File: config.mk
export PLATFORM = ihp-sg13g2
export DESIGN_NAME = frame_sync_ctrl
export DESIGN_NICKNAME = d
export VERILOG_FILES = /design/src/rtl/fsm_pkg.sv /design/src/rtl/sync_word_det.sv /design/src/rtl/frame_sync_ctrl.sv
export SDC_FILE = /design/constraint.sdc
export NUM_CORES = 1
export LEC_CHECK = 0
export BUFFER_PORTS_ARGS = -buffer_cell sg13g2_buf_2
export CAP_MARGIN = 0
export CORE_MARGIN = 22
export CORE_UTILIZATION = 45
export DETAILED_ROUTE_END_ITERATION = 8
export PLACE_DENSITY = 0.67
export SETUP_SLACK_MARGIN = 0.4
export SLEW_MARGIN = 0
export SYNTH_ARGS = -nofsm -noshare
export SYNTH_HDL_FRONTEND = slang
export SYNTH_SLANG_ARGS = --single-unit
File: constraint.sdc
create_clock -name clk -period 2.7 [get_ports clk]
set_input_delay 0.135 -clock clk [delete_from_list [all_inputs] [get_ports clk]]
set_output_delay 0.135 -clock clk [all_outputs]
set_load 0.01 [all_outputs]
File: src/rtl/fsm_pkg.sv
// Shared definitions for the frame synchroniser: controller state encodings
// and the sync-word width.
package fsm_pkg;

    localparam int PAT_W = 4;

    typedef enum logic [1:0] {
        HUNT   = 2'd0,
        VERIFY = 2'd1,
        LOCK   = 2'd2
    } state_t;

endpackage

File: src/rtl/sync_word_det.sv
// Serial sync-word detector: a PAT_W-bit shift window compared against
// PATTERN as each qualified bit arrives.
module sync_word_det
    import fsm_pkg::*;
#(
    parameter logic [PAT_W-1:0] PATTERN = 4'b1010
) (
    input  logic clk,
    input  logic rstn,
    input  logic clr,
    input  logic in,
    input  logic in_valid,
    output logic match
);

    logic [PAT_W-1:0] r_window;
    logic [PAT_W-1:0] w_window_next;

    // match looks at the window including the bit being sampled this edge
    assign w_window_next = {r_window[PAT_W-2:0], in};
    assign match         = in_valid && (w_window_next == PATTERN);

    always_ff @(posedge clk or negedge rstn) begin
        if (!rstn) begin
            r_window <= '0;
        end else if (clr) begin
            r_window <= '0;
        end else if (in_valid) begin
            r_window <= w_window_next;
        end
    end

endmodule

File: src/rtl/frame_sync_ctrl.sv
// Frame synchronisation controller: hunts for a sync word, verifies it recurs
// every FRAME_LEN valid bits, then holds lock until LOSS_CNT consecutive misses.
module frame_sync_ctrl
    import fsm_pkg::*;
#(
    parameter logic [PAT_W-1:0] PATTERN   = 4'b1010,
    parameter int               FRAME_LEN = 16,
    parameter int               LOCK_CNT  = 2,
    parameter int               LOSS_CNT  = 3
) (
    input  logic       clk,
    input  logic       rstn,
    input  logic       enable,
    input  logic       in,
    input  logic       in_valid,
    output logic       lock,
    output logic       sync_pulse,
    output logic [1:0] state,
    output logic [2:0] miss_cnt
);

    localparam int               POS_W     = $clog2(FRAME_LEN);
    localparam logic [POS_W-1:0] POS_LAST  = POS_W'(FRAME_LEN - 1);
    localparam logic [POS_W-1:0] POS_ONE   = POS_W'(1);
    localparam logic [2:0]       HIT_LOCK  = 3'(LOCK_CNT);
    localparam logic [2:0]       MISS_LOSS = 3'(LOSS_CNT);

    state_t           r_state;
    logic [POS_W-1:0] r_pos;
    logic [2:0]       r_hit;
    logic [2:0]       r_miss;
    logic             r_lock;
    logic             r_pulse;

    logic w_match;
    logic w_check;
    logic w_clr;

    assign w_check = in_valid && (r_pos == POS_LAST);
    // Window is wiped on a HUNT hit so the next word cannot overlap this one
    assign w_clr   = !enable || ((r_state == HUNT) && w_match);

    sync_word_det #(
        .PATTERN (PATTERN)
    ) u_det (
        .clk      (clk),
        .rstn     (rstn),
        .clr      (w_clr),
        .in       (in),
        .in_valid (in_valid),
        .match    (w_match)
    );

    always_ff @(posedge clk or negedge rstn) begin
        if (!rstn) begin
            r_state <= HUNT;
            r_pos   <= '0;
            r_hit   <= '0;
            r_miss  <= '0;
            r_lock  <= 1'b0;
            r_pulse <= 1'b0;
        end else begin
            r_pulse <= 1'b0;
            if (!enable) begin
                r_state <= HUNT;
                r_pos   <= '0;
                r_hit   <= '0;
                r_miss  <= '0;
                r_lock  <= 1'b0;
            end else begin
                case (r_state)
                    HUNT: begin
                        if (w_match) begin
                            r_pulse <= 1'b1;
                            r_pos   <= '0;
                            r_hit   <= 3'd1;
                            if (HIT_LOCK == 3'd1) begin
                                r_state <= LOCK;
                                r_lock  <= 1'b1;
                            end else begin
                                r_state <= VERIFY;
                            end
                        end
                    end
                    VERIFY: begin
                        if (in_valid) begin
                            r_pos <= w_check ? '0 : r_pos + POS_ONE;
                        end
                        if (w_check) begin
                            if (w_match) begin
                                r_pulse <= 1'b1;
                                r_hit   <= r_hit + 3'd1;
                                if (r_hit + 3'd1 == HIT_LOCK) begin
                                    r_state <= LOCK;
                                    r_lock  <= 1'b1;
                                    r_miss  <= '0;
                                end
                            end else begin
                                r_state <= HUNT;
                                r_hit   <= '0;
                            end
                        end
                    end
                    LOCK: begin
                        if (in_valid) begin
                            r_pos <= w_check ? '0 : r_pos + POS_ONE;
                        end
                        if (w_check) begin
                            if (w_match) begin
                                r_pulse <= 1'b1;
                                r_miss  <= '0;
                            end else if (r_miss + 3'd1 == MISS_LOSS) begin
                                r_state <= HUNT;
                                r_lock  <= 1'b0;
                                r_miss  <= '0;
                                r_hit   <= '0;
                            end else begin
                                r_miss <= r_miss + 3'd1;
                            end
                        end
                    end
                    default: begin
                        r_state <= HUNT;
                        r_pos   <= '0;
                        r_hit   <= '0;
                        r_miss  <= '0;
                        r_lock  <= 1'b0;
                    end
                endcase
            end
        end
    end

    assign lock       = r_lock;
    assign sync_pulse = r_pulse;
    assign state      = r_state;
    assign miss_cnt   = r_miss;

endmodule

# Yosys cells after proc, flatten, opt, wreduce, memory -nomap -nowiden

Cells that the tools add are included.
W data, S select, Z words.

Multiplexer cells: 44
Equal/unequal tests: 16
$add $sub $neg: 3
Reductions and logical operators: 13

Operators by type and width:

| operator              | count |
|---|---|
| $mux W3               | 16 |
| $ne A3 B3 Y1 const B  | 7 |
| $pmux W3 S3           | 2 |
| $mux W2               | 8 |
| $mux W4               | 4 |
| $mux W1               | 10 |
| $reduce_and A5 Y1     | 2 |
| $eq A4 B4 Y1 const B  | 2 |
| $pmux W4 S2           | 1 |
| $reduce_and A7 Y1     | 1 |
| $add A3 B1 Y3 const B | 2 |
| $eq A3 B2 Y1 const B  | 2 |
| $pmux W2 S3           | 1 |
| $reduce_and A6 Y1     | 1 |
| $add A4 B1 Y4 const B | 1 |
| $ne A4 B4 Y1 const B  | 1 |
| $logic_and A1 B1 Y1   | 3 |
| $ne A3 B2 Y1 const B  | 1 |
| $pmux W1 S3           | 1 |
| $eq A2 B1 Y1 const B  | 1 |
| $eq A2 B2 Y1 const B  | 1 |
| $logic_not A2 Y1      | 1 |
| $ne A2 B2 Y1 const B  | 1 |
| $pmux W1 S2           | 1 |
| other kinds (5)       | 5 |

Logic and storage cells: 83
Flip-flop bits (word level): 17
Bits of input ports: 5
Output and inout port bits: 7

# Logic depth before layout (Yosys ltp)

Gate-level depths: netlist of the first run.

Depth in word-level cells: 7
Depth in mapped cells: 8
Depth with buffers taken out: 5

# By module

Synthesis of the first run repeated with hierarchy kept, for this count alone.

Cells, all modules: 123
Area total of the unflattened synthesis: 1816.1 um2

By module, submodules not included:

| module          | cells an instance | instances | seq. area each (um2) | area each (um2) |
|---|---|---|---|---|
| frame_sync_ctrl | 109               | 1         | 685.8                | 1567.5 |
| sync_word_det   | 14                | 1         | 147.0                | 248.6 |

# Worst setup path after synthesis of the first run

No wires, ideal clock.

Path type: register to register
Start: register r_state[0] (netlist: state[0])
End: register r_state[1] (netlist: state[1])
Path buffers: 3
Slack: 1.527 ns
Data required time: 2.583 ns
Stages on the path, launching flop included: 9
Arrival: 1.056 ns
Clock period less this slack: 1.173 ns
Setup time: 0.117 ns
Cells stage by stage: dfrbpq_1 -> buf_4 -> or2_1 -> a221oi_1 -> buf_4 -> or4_1 -> buf_4 -> nor4_2 -> a21o_1

Longest elaborated chain between the ends: 3
Elaborated cells on any way between the ends: 12
Those cells by class: 8 x eq/ne; 2 x mux; 2 x reduce/logical

Ends and longest elaborated chain:

| item                                                          | line                  | source |
|---|---|---|
| from (decl)                                                   | frame_sync_ctrl.sv:28 | `state_t r_state;` |
| from (signal assigned)                                        | frame_sync_ctrl.sv:56 | `r_state <= HUNT;` |
| from (signal assigned)                                        | frame_sync_ctrl.sv:65 | `r_state <= HUNT;` |
| from (signal assigned)                                        | frame_sync_ctrl.sv:78 | `r_state <= LOCK;` |
| $eq A2 B1 Y1, or another cell as far along                    | frame_sync_ctrl.sv:71 | `case (r_state)` |
| $ne A4 B4 Y1 (no line), or another cell as far along          | n/a                   |  |
| $reduce_and A6 Y1 (no line) / $mux W2 (equally long branches) | n/a                   |  |

Parallel ways exist; a longest one is shown, timed or not.
A chain may end at the register's enable or synchronous reset.

# Worst setup path in the final report of the first run

Start: register r_state[0] (netlist: state[0])
End: register r_state[0] (netlist: state[0])

The elaborated chain is that of the path after synthesis.

==> results.ini, run 1 <==
[cts]
postCtsSetupBuffers = 0
htreeDepth = 2
cts_buffers = 5
holdBufCountCts = 0
cts_root_buf = buf_2
numClockSinks = 17
cts-resized-gates = 0
cts_tree = built
cts_buffer_depth = 2
clk_pin_slew_ns = 0.05
clk_latency_ns = 0.19

[routing]
drc_errors = 0
drt_iter0_drc = 50
dr_total_vias = 871
viasPerCell = 6.312
ant_nets = 0
firstDrtPassIters = 4
wl_per_cell_um = 21.54
finalWirelength_mm = 2.972

[sta]
fanout_violations = 0
rsz0062_at_grt = no
hold_viol_final = 0
layout_min_cycle_time_ns = 1.376
setup_viol = 0
drv_slew = 0
fin_hold_ws_ns = 0.1187
setup_slack_ns = 1.324
fmax_mhz = 726.5
tns_ns = 0
period_share_pct = 50.98
worst-slew-pin-transition_ns = 0.4244
slew_headroom_pct = 83.07
skew_ns = 0.007342

[final_layout]
nets = 142
fin_util_pct = 50.70
stdcell_area_mm2 = 0.001958
n_fill_cell = 215
antenna_cells = 0
final_cell_count_no_fill = 138
drive_gt1_share_pct = 15.22
area_growth_pct = 5.784

[synth]
netlist_top_cells_count = dfrbpq_1, nand2_1, o21ai_1, a21oi_1, nand2b_1
syn_area_mm2 = 0.001851
synthCells = 120
synth_top_cell_by_area = dfrbpq_1
netlist.area_leader.share_pct = 45.00
yosys.cell_count.top_type = dfrbpq_1
synth_cell_types = 31
synth-seq-cells = 17
ys.flop_type = dfrbpq_1
synth_area_leaders = dfrbpq_1, nand2_1, o21ai_1, a21oi_1, nand2b_1
yosysWarnings = 1
synth.avg_cell_area_um2 = 15.42
synth_nets = 125
ys_seq_area_share_pct = 45.00

[setup_path]
crit_fanout = 8
worst-setup-path-type = reg2reg
required_ns = 2.77
worstReg2RegStart = state[0]$_DFFE_PN0P_
critPathBufInv = 0
worstSetupStartpoint = state[0]$_DFFE_PN0P_
path_cells = a21o_1 -> a221oi_1 -> or4_1 -> mux2_2
endpoint_kind = flip-flop
crit_family = compound AO/OA/AOI/OAI gates
critPathLaunchType = flip-flop
crit_path_max_incr_delay_ns = 0.37
cpMaxStageDelayCell = a221oi_1
critPathArrivalTime_ns = 1.45

[floorplan]
fp.dieH_um = 108.1
pin_count = 12
taps = 0
design.core.area_mm2 = 0.003861
rows = 16
start_util_pct = 47.93
die_area_mm2 = 0.01169
die_x_um = 108.1

[global_routing]
grt_max_degree = 9
antenna_found_initial = 0
grt_pass1_wl_mm = 4.924
track_usage_pct = 3.820
first_global_vias = 847
grt_overflow = 0

[placed_design]
hpwlAfterDp_mm = 2.363
post-place-ws_ns = 1.330
gp_congestion = 0.4952
dpl_cell_area_mm2 = 0.001896
dp.cells = 130
portBuffers = 11

[status]
status = complete, no violations

[job]
drv_cap = 0

[worst_hold_path]
holdCritPathClass = in2async

[pwr]
powerDensity_mw_per_mm2 = 312.5
finalPower_mw = 0.6118
power.static_leakage_nw = 128.8
irDropWorstVdd_mv = 2.057

==> placed cells by master (no fill, tap or decap) <==
cell      synthesis  routed
buf_2             1      16
a22oi_1           1       1
or4_1             1       1
a221oi_1          2       2
a21oi_1          10      10
and2_1            4       4
mux2_1            1       1
nand3_1           6       6
nor2b_1           4       4
a21o_1            2       2
and3_1            2       2
or2_2             1       1
mux2_2            1       1
buf_1             1       6
o21ai_1          11      11
nor4_2            1       1
dfrbpq_1         17      17
nand4_1           5       5
nor2_1            6       6
nor2_2            1       1
and3_2            1       1
xor2_1            1       1
inv_1             4       7
nand2b_1          9       9
and4_1            1       1
or2_1             2       2
nand3b_1          2       2
nor3_1            3       3
nand2_1          14      14
==> cell type report <==
class	instances	area, um^2	share of cell area (%)
Multi-Input combinational cell	92	898.1	45.88
Clock inverter	3	16.33	0.8341
Inverter	4	21.77	1.112
Timing Repair Buffer	17	143.3	7.322
Clock buffer	5	45.36	2.317
Sequential cell	17	832.8	42.54
==> per-layer routing <==
metal / track usage (%) / part of all wire [%] / wire length, um
Metal5: 0 / 0 / 0
Metal4: 0 / 2.6 / 76
Metal3: 6.083 / 45 / 1344
Metal2: 9.642 / 52 / 1551
==> cell families after synthesis <==
group | share of synthesized area [%]
simple gates | 31.86
compound gates | 13.82
flops | 45.00
buf+inv | 6.471
mux | 2.059
xor+xnor | 0.7843
==> power by group <==
| part | switching, mW | internal [mW] | total [mW] |
|---|---|---|---|
| Clock | 0.0541 | 0.0400 | 0.0942 |
| Combinational | 0.0643 | 0.0549 | 0.119 |
| Sequential | 0.0198 | 0.378 | 0.398 |
==> sequential cells by signal, indices dropped and copies added (netlist names) <==
| register | count |
|---|---|
| miss_cnt | 3 |
| sync_pulse | 1 |
| r_pos | 4 |
| u_det.r_window | 3 |
| state | 2 |
| r_hit | 3 |
| lock | 1 |
==> worst paths after layout <==
check,cells past startpoint,slack (ns),endpoint
max in group asynchronous,2,2.30,miss_cnt[2]$_DFFE_PN0P_
worst min register to register,1,0.32,lock$_DFFE_PN0P_
min in group clk,2,0.14,sync_pulse$_DFF_PN0_
worst max register to register,4,1.32,state[0]$_DFFE_PN0P_
worst min-delay path,1,0.12,r_pos[1]$_DFFE_PN0P_
worst max-delay path,4,1.32,state[0]$_DFFE_PN0P_
(Power assumes the default switching activity.)
==> inputs of run 2 (changes only) <==
==> constraint.sdc (replaced) <==
create_clock -name clk -period 1.4 [get_ports clk]
set_input_delay 0.07 -clock clk [delete_from_list [all_inputs] [get_ports clk]]
set_output_delay 0.07 -clock clk [all_outputs]
set_load 0.01 [all_outputs]
==> run 2 against run 1 <==
Global-route usage up 0.53 points. Cell area up 16%. Combinational power rose to 3.1 times the previous value. Register-to-register slack worse by 1.1 ns. Hold slack worse by 0.071 ns. Core utilization up 7.9 points. Critical path type unchanged. Critical endpoint is now lock$_DFFE_PN0P_. Largest cell class unchanged.
==> results.ini, run 2 (synthesis results as in run 1) <==
[sta]
setup_viol = 0
setup_slack_ns = 0.2045
drv_slew = 0
skew_ns = 0.003774
period_share_pct = 85.39
slew_headroom_pct = 90.96
fanout_violations = 0
worst-slew-pin-transition_ns = 0.2266
tns_ns = 0
rsz0062_at_grt = yes
fin_hold_ws_ns = 0.04787
fmax_mhz = 836.5
layout_min_cycle_time_ns = 1.195
hold_viol_final = 0

[placed_design]
portBuffers = 11
post-place-ws_ns = 0.2008
dp.cells = 134
gp_congestion = 0.4772
dpl_cell_area_mm2 = 0.001929
hpwlAfterDp_mm = 2.496

[pwr]
irDropWorstVdd_mv = 4.673
finalPower_mw = 1.328
powerDensity_mw_per_mm2 = 586.4
power.static_leakage_nw = 110.8

[routing]
dr_total_vias = 981
finalWirelength_mm = 3.599
viasPerCell = 6.018
wl_per_cell_um = 22.08
drt_iter0_drc = 68
firstDrtPassIters = 4
drc_errors = 0
ant_nets = 0

[global_routing]
first_global_vias = 962
grt_pass1_wl_mm = 5.738
antenna_found_initial = 0
track_usage_pct = 4.354
grt_max_degree = 9
grt_overflow = 0

[final_layout]
n_fill_cell = 217
final_cell_count_no_fill = 163
multi_input_area_um2 = 932.6
regMostFlops = r_pos
final_common_cell = buf_2
largest_reg_flops = 4
stdcell_area_mm2 = 0.002264
drive_gt1_share_pct = 28.22
nets = 167
fin_util_pct = 58.65
area_growth_pct = 22.35
layout_common_cells = buf_2, buf_1, o21ai_1, nand2_1, dfrbpq_1
register_area_um2 = 845.5
antenna_cells = 0

[cts]
holdBufCountCts = 0
htreeDepth = 2
clk_latency_ns = 0.19
cts_root_buf = buf_2
cts_tree = built
cts_buffers = 5
cts_buffer_depth = 2
numClockSinks = 17
clk_pin_slew_ns = 0.05

[floorplan]
taps = 0
design.core.area_mm2 = 0.003861
die_x_um = 108.1
start_util_pct = 47.93
rows = 16
pin_count = 12
die_area_mm2 = 0.01169
fp.dieH_um = 108.1

[job]
drv_cap = 0

[setup_path]
worst-setup-path-type = reg2reg
cpMaxStageDelayCell = dfrbpq_2
required_ns = 1.47
crit_fanout = 3
crit_path_max_incr_delay_ns = 0.21
worstSetupStartpoint = state[0]$_DFFE_PN0P_
worstReg2RegStart = state[0]$_DFFE_PN0P_
path_cells = buf_8 -> a21o_1 -> buf_2 -> nand2_2 -> a221oi_1 -> buf_1 -> buf_1 -> nand2_2 -> mux2_1
critPathArrivalTime_ns = 1.27
critPathLaunchType = flip-flop
endpoint_kind = flip-flop

[worst_hold_path]
holdCritPathClass = in2async

[status]
status = complete, no violations

-- run 2: cell count changes in the layout (fill, tap and decap cells not counted), moves of 4 or more --
cell	change
buf_1	+14
buf_2	+7
buf_8	+4
dfrbpq_1	-7
dfrbpq_2	+7
nand2_1	-4
nand2_2	+4
-- run 2: path summary, 6_finish.rpt --
kind	slack (ns)	cells past startpoint	endpoint
max in group asynchronous	1.06	2	r_hit[1]$_DFFE_PN0P_
worst min register to register	0.32	1	lock$_DFFE_PN0P_
worst min-delay path	0.05	1	miss_cnt[0]$_DFFE_PN0P_
worst max register to register	0.20	9	lock$_DFFE_PN0P_
min in group clk	0.06	2	sync_pulse$_DFF_PN0_
worst max-delay path	0.20	9	lock$_DFFE_PN0P_
-- run 2: report_power, final --
| group | switching (mW) | total (mW) | internal, mW |
|---|---|---|---|
| sequential | 0.0386 | 0.774 | 0.736 |
| clock | 0.108 | 0.186 | 0.0772 |
| combinational | 0.169 | 0.368 | 0.199 |
| total | 0.315 | 1.33 | 1.01 |
-- run 2: layer usage --
metal,global-route usage [%],share of wire [%],vias to the layer above,wire (um)
Metal1,-,-,517,-
Metal2,11.73,57,436,2041
Metal3,6.233,39,28,1386
Metal4,0.2009,4.8,0,171
Metal5,0,0,-,0
-- run 2: timing repair --
action / CTS / global route
endpoints found under the setup margin: 13 / 13
setup buffers: 15 / 6
pin swaps: 8 / 6
cloned: 0 / 0
gates resized for setup: 13 / 10
-- run 2: area by class of cell --
| class | count | area share [%] |
|---|---|---|
| inverter | 4 | 0.9615 |
| multi-input combinational | 92 | 41.19 |
| clock inverter | 3 | 0.7212 |
| timing repair buffer | 42 | 17.79 |
| sequential | 17 | 37.34 |
| clock buffer | 5 | 2.003 |
-- run 2: critical path: cells and delay by family (launching register included) --
family / cells / cell delay [ns]
AO/OA/AOI/OAI: 2 / 0.31
buffers and inverters: 4 / 0.34
flip-flops: 1 / 0.21
multiplexers: 1 / 0.13
AND/OR/NAND/NOR: 2 / 0.09
==> inputs of run 3 (changes only) <==
--- a/config.mk
+++ b/config.mk
@@ -7,10 +7,12 @@
 export LEC_CHECK = 0
 export BUFFER_PORTS_ARGS = -buffer_cell sg13g2_buf_2
 export CAP_MARGIN = 0
+export CELL_PAD_IN_SITES_DETAIL_PLACEMENT = 1
+export CELL_PAD_IN_SITES_GLOBAL_PLACEMENT = 2
 export CORE_MARGIN = 22
-export CORE_UTILIZATION = 45
+export CORE_UTILIZATION = 38
 export DETAILED_ROUTE_END_ITERATION = 8
-export PLACE_DENSITY = 0.67
+export PLACE_DENSITY = 0.82
 export SETUP_SLACK_MARGIN = 0.4
 export SLEW_MARGIN = 0
 export SYNTH_ARGS = -nofsm -noshare
==> run 3 against run 2 <==
Cell area increased by 1.5%. Clock-buffer cell count unchanged. Maximum frequency grew 4.2%. Hold slack better by 0.029 ns. Global-route usage up 0.27 points. Die area increased by 11%. Total power grew 5.7%. Sequential share of layout area shrank 0.40 points. Clock power up 44%. Register-to-register slack better by 0.05 ns. Critical endpoint is now r_hit[1]$_DFFE_PN0P_.
==> results.ini, run 3 (synthesis results as in run 1) <==
[floorplan]
die_area_mm2 = 0.01295
taps = 0
fp.dieH_um = 113.8
rows = 18
die_x_um = 113.8
design.core.area_mm2 = 0.004736
pin_count = 12
start_util_pct = 39.08

[sta]
fmax_mhz = 872.0
tns_ns = 0
skew_ns = 0.004509
worst-slew-pin-transition_ns = 0.2358
setup_viol = 0
drv_slew = 0
fanout_violations = 0
hold_viol_final = 0
layout_min_cycle_time_ns = 1.147
rsz0062_at_grt = yes
setup_slack_ns = 0.2532
period_share_pct = 81.91
slew_headroom_pct = 90.60

[placed_design]
portBuffers = 11
post-place-ws_ns = 0.1650
dpl_cell_area_mm2 = 0.001916
gp_congestion = 0.4712
dp.cells = 132
hpwlAfterDp_mm = 2.740

[final_layout]
layout_common_cells = buf_1, buf_2, nand2_1, o21ai_1
final_common_cell = buf_1
final_cell_count_no_fill = 167
area_growth_pct = 24.22
regMostFlops = r_pos
largest_reg_flops = 4
stdcell_area_mm2 = 0.002299
drive_gt1_share_pct = 26.35
antenna_cells = 0
nets = 171

[global_routing]
grt_util_metal4_pct = 0
gr-max-usage-layer = Metal2
use_metal2_pct = 12.26
antenna_found_initial = 0
grt_pass1_wl_mm = 6.400
track_usage_pct = 4.624
first_global_vias = 1028
grt_max_degree = 9
grtUsagemetal3_pct = 6.956
grt_overflow = 0

[worst_hold_path]
whs_endpoint = u_det.r_window[0]$_DFFE_PN0P_
hold-path-cell-count = 3
min_from = in
holdCritPathClass = in2reg

[cts]
numClockSinks = 17
cts_buffers = 5
holdBufCountCts = 0
clk_latency_ns = 0.19
cts_root_buf = buf_4
cts_tree = built
cts_buffer_depth = 2
clk_pin_slew_ns = 0.04
htreeDepth = 2

[pwr]
clkPwrFrac_pct = 19.0
finalPower_mw = 1.404
powerDensity_mw_per_mm2 = 610.5
combPwrFrac_pct = 26.5
irDropWorstVdd_mv = 4.258
power.static_leakage_nw = 145.7
seqPwrFrac_pct = 54.5
power.switching_mw = 0.3407
swShare_pct = 24.27
p_int_mw = 1.063

[setup_path]
crit_fanout = 7
reg2reg_slack_ns = 0.25
required_ns = 1.47
critPathArrivalTime_ns = 1.22
worst-setup-path-type = reg2reg
worstReg2RegStart = r_pos[2]$_DFFE_PN0P_
endpoint_kind = flip-flop
critPathLaunchType = flip-flop
r2r_end = r_hit[1]$_DFFE_PN0P_
worstSetupStartpoint = r_pos[2]$_DFFE_PN0P_
reg2reg_depth = 6

[routing]
drc_errors = 0
viasPerCell = 6.126
wl_per_cell_um = 25.04
drt_iter0_drc = 49
dr_total_vias = 1023
firstDrtPassIters = 4
ant_nets = 0
finalWirelength_mm = 4.181

[job]
drv_cap = 0

[status]
status = complete, no violations

==> run 3: layout make-up <==
cell class,instances,area (um^2)
repair buffers,46,410.1
inverters,4,21.77
multi-input cells,92,929.0
flip-flops and latches,17,849.1
fillers,344,2437
clock buffers,5,72.58
clock inverters,3,16.33
==> run 3: worst max-delay path by stage <==
stage,slack [ns],depth (start not counted),to
after CTS,0.27,6,miss_cnt[2]$_DFFE_PN0P_
after floorplan,0.29,7,state[0]$_DFFE_PN0P_
after global placement,0.21,6,miss_cnt[2]$_DFFE_PN0P_
after global routing,0.17,6,miss_cnt[2]$_DFFE_PN0P_
after detailed placement,0.17,5,state[1]$_DFFE_PN0P_
final,0.25,6,r_hit[1]$_DFFE_PN0P_
==> run 3: what timing repair did <==
| action | in CTS | in global routing |
|---|---|---|
| resized for setup | 13 | 8 |
| endpoints found under the setup margin | 13 | 15 |
| gates cloned | 0 | 0 |
| hold endpoints to repair | 0 | 0 |
| pin swaps | 11 | 7 |
| setup buffers | 19 | 8 |
==> run 3: power by group through the flow <==
| stage | Sequential (mW) | Clock, mW | Combinational (mW) |
|---|---|---|---|
| floorplan | 0.778 | 0 | 0.217 |
| global placement | 0.783 | 0 | 0.238 |
| detailed placement | 0.790 | 0 | 0.241 |
| CTS | 0.766 | 0.273 | 0.324 |
| global route | 0.769 | 0.291 | 0.404 |
| finish | 0.765 | 0.267 | 0.372 |
==> run 3: stage by stage <==
step / hold WS [ns] / utilization [%]
CTS: 0.07233 / 46.21
global route: 0.08661 / 48.54
global placement: 0.2637 / 40.46
floorplan: 0.1670 / -
finish: 0.07684 / 48.54
detailed placement: 0.2747 / 40.46
==> run 3: layer usage <==
metal | up-vias | wire length [um]
Metal2 | 464 | 2328
Metal3 | 27 | 1718
Metal1 | 530 | -
Metal4 | 2 | 126
Metal5 | - | 8
==> run 3: worst max-delay path: stages, from the launching register on <==
cell and delay [ns]:
dfrbpq_2 0.21, nand4_1 0.16, and3_1 0.14, or4_1 0.23
buf_8 0.10, nor3_1 0.11, nand2b_1 0.09
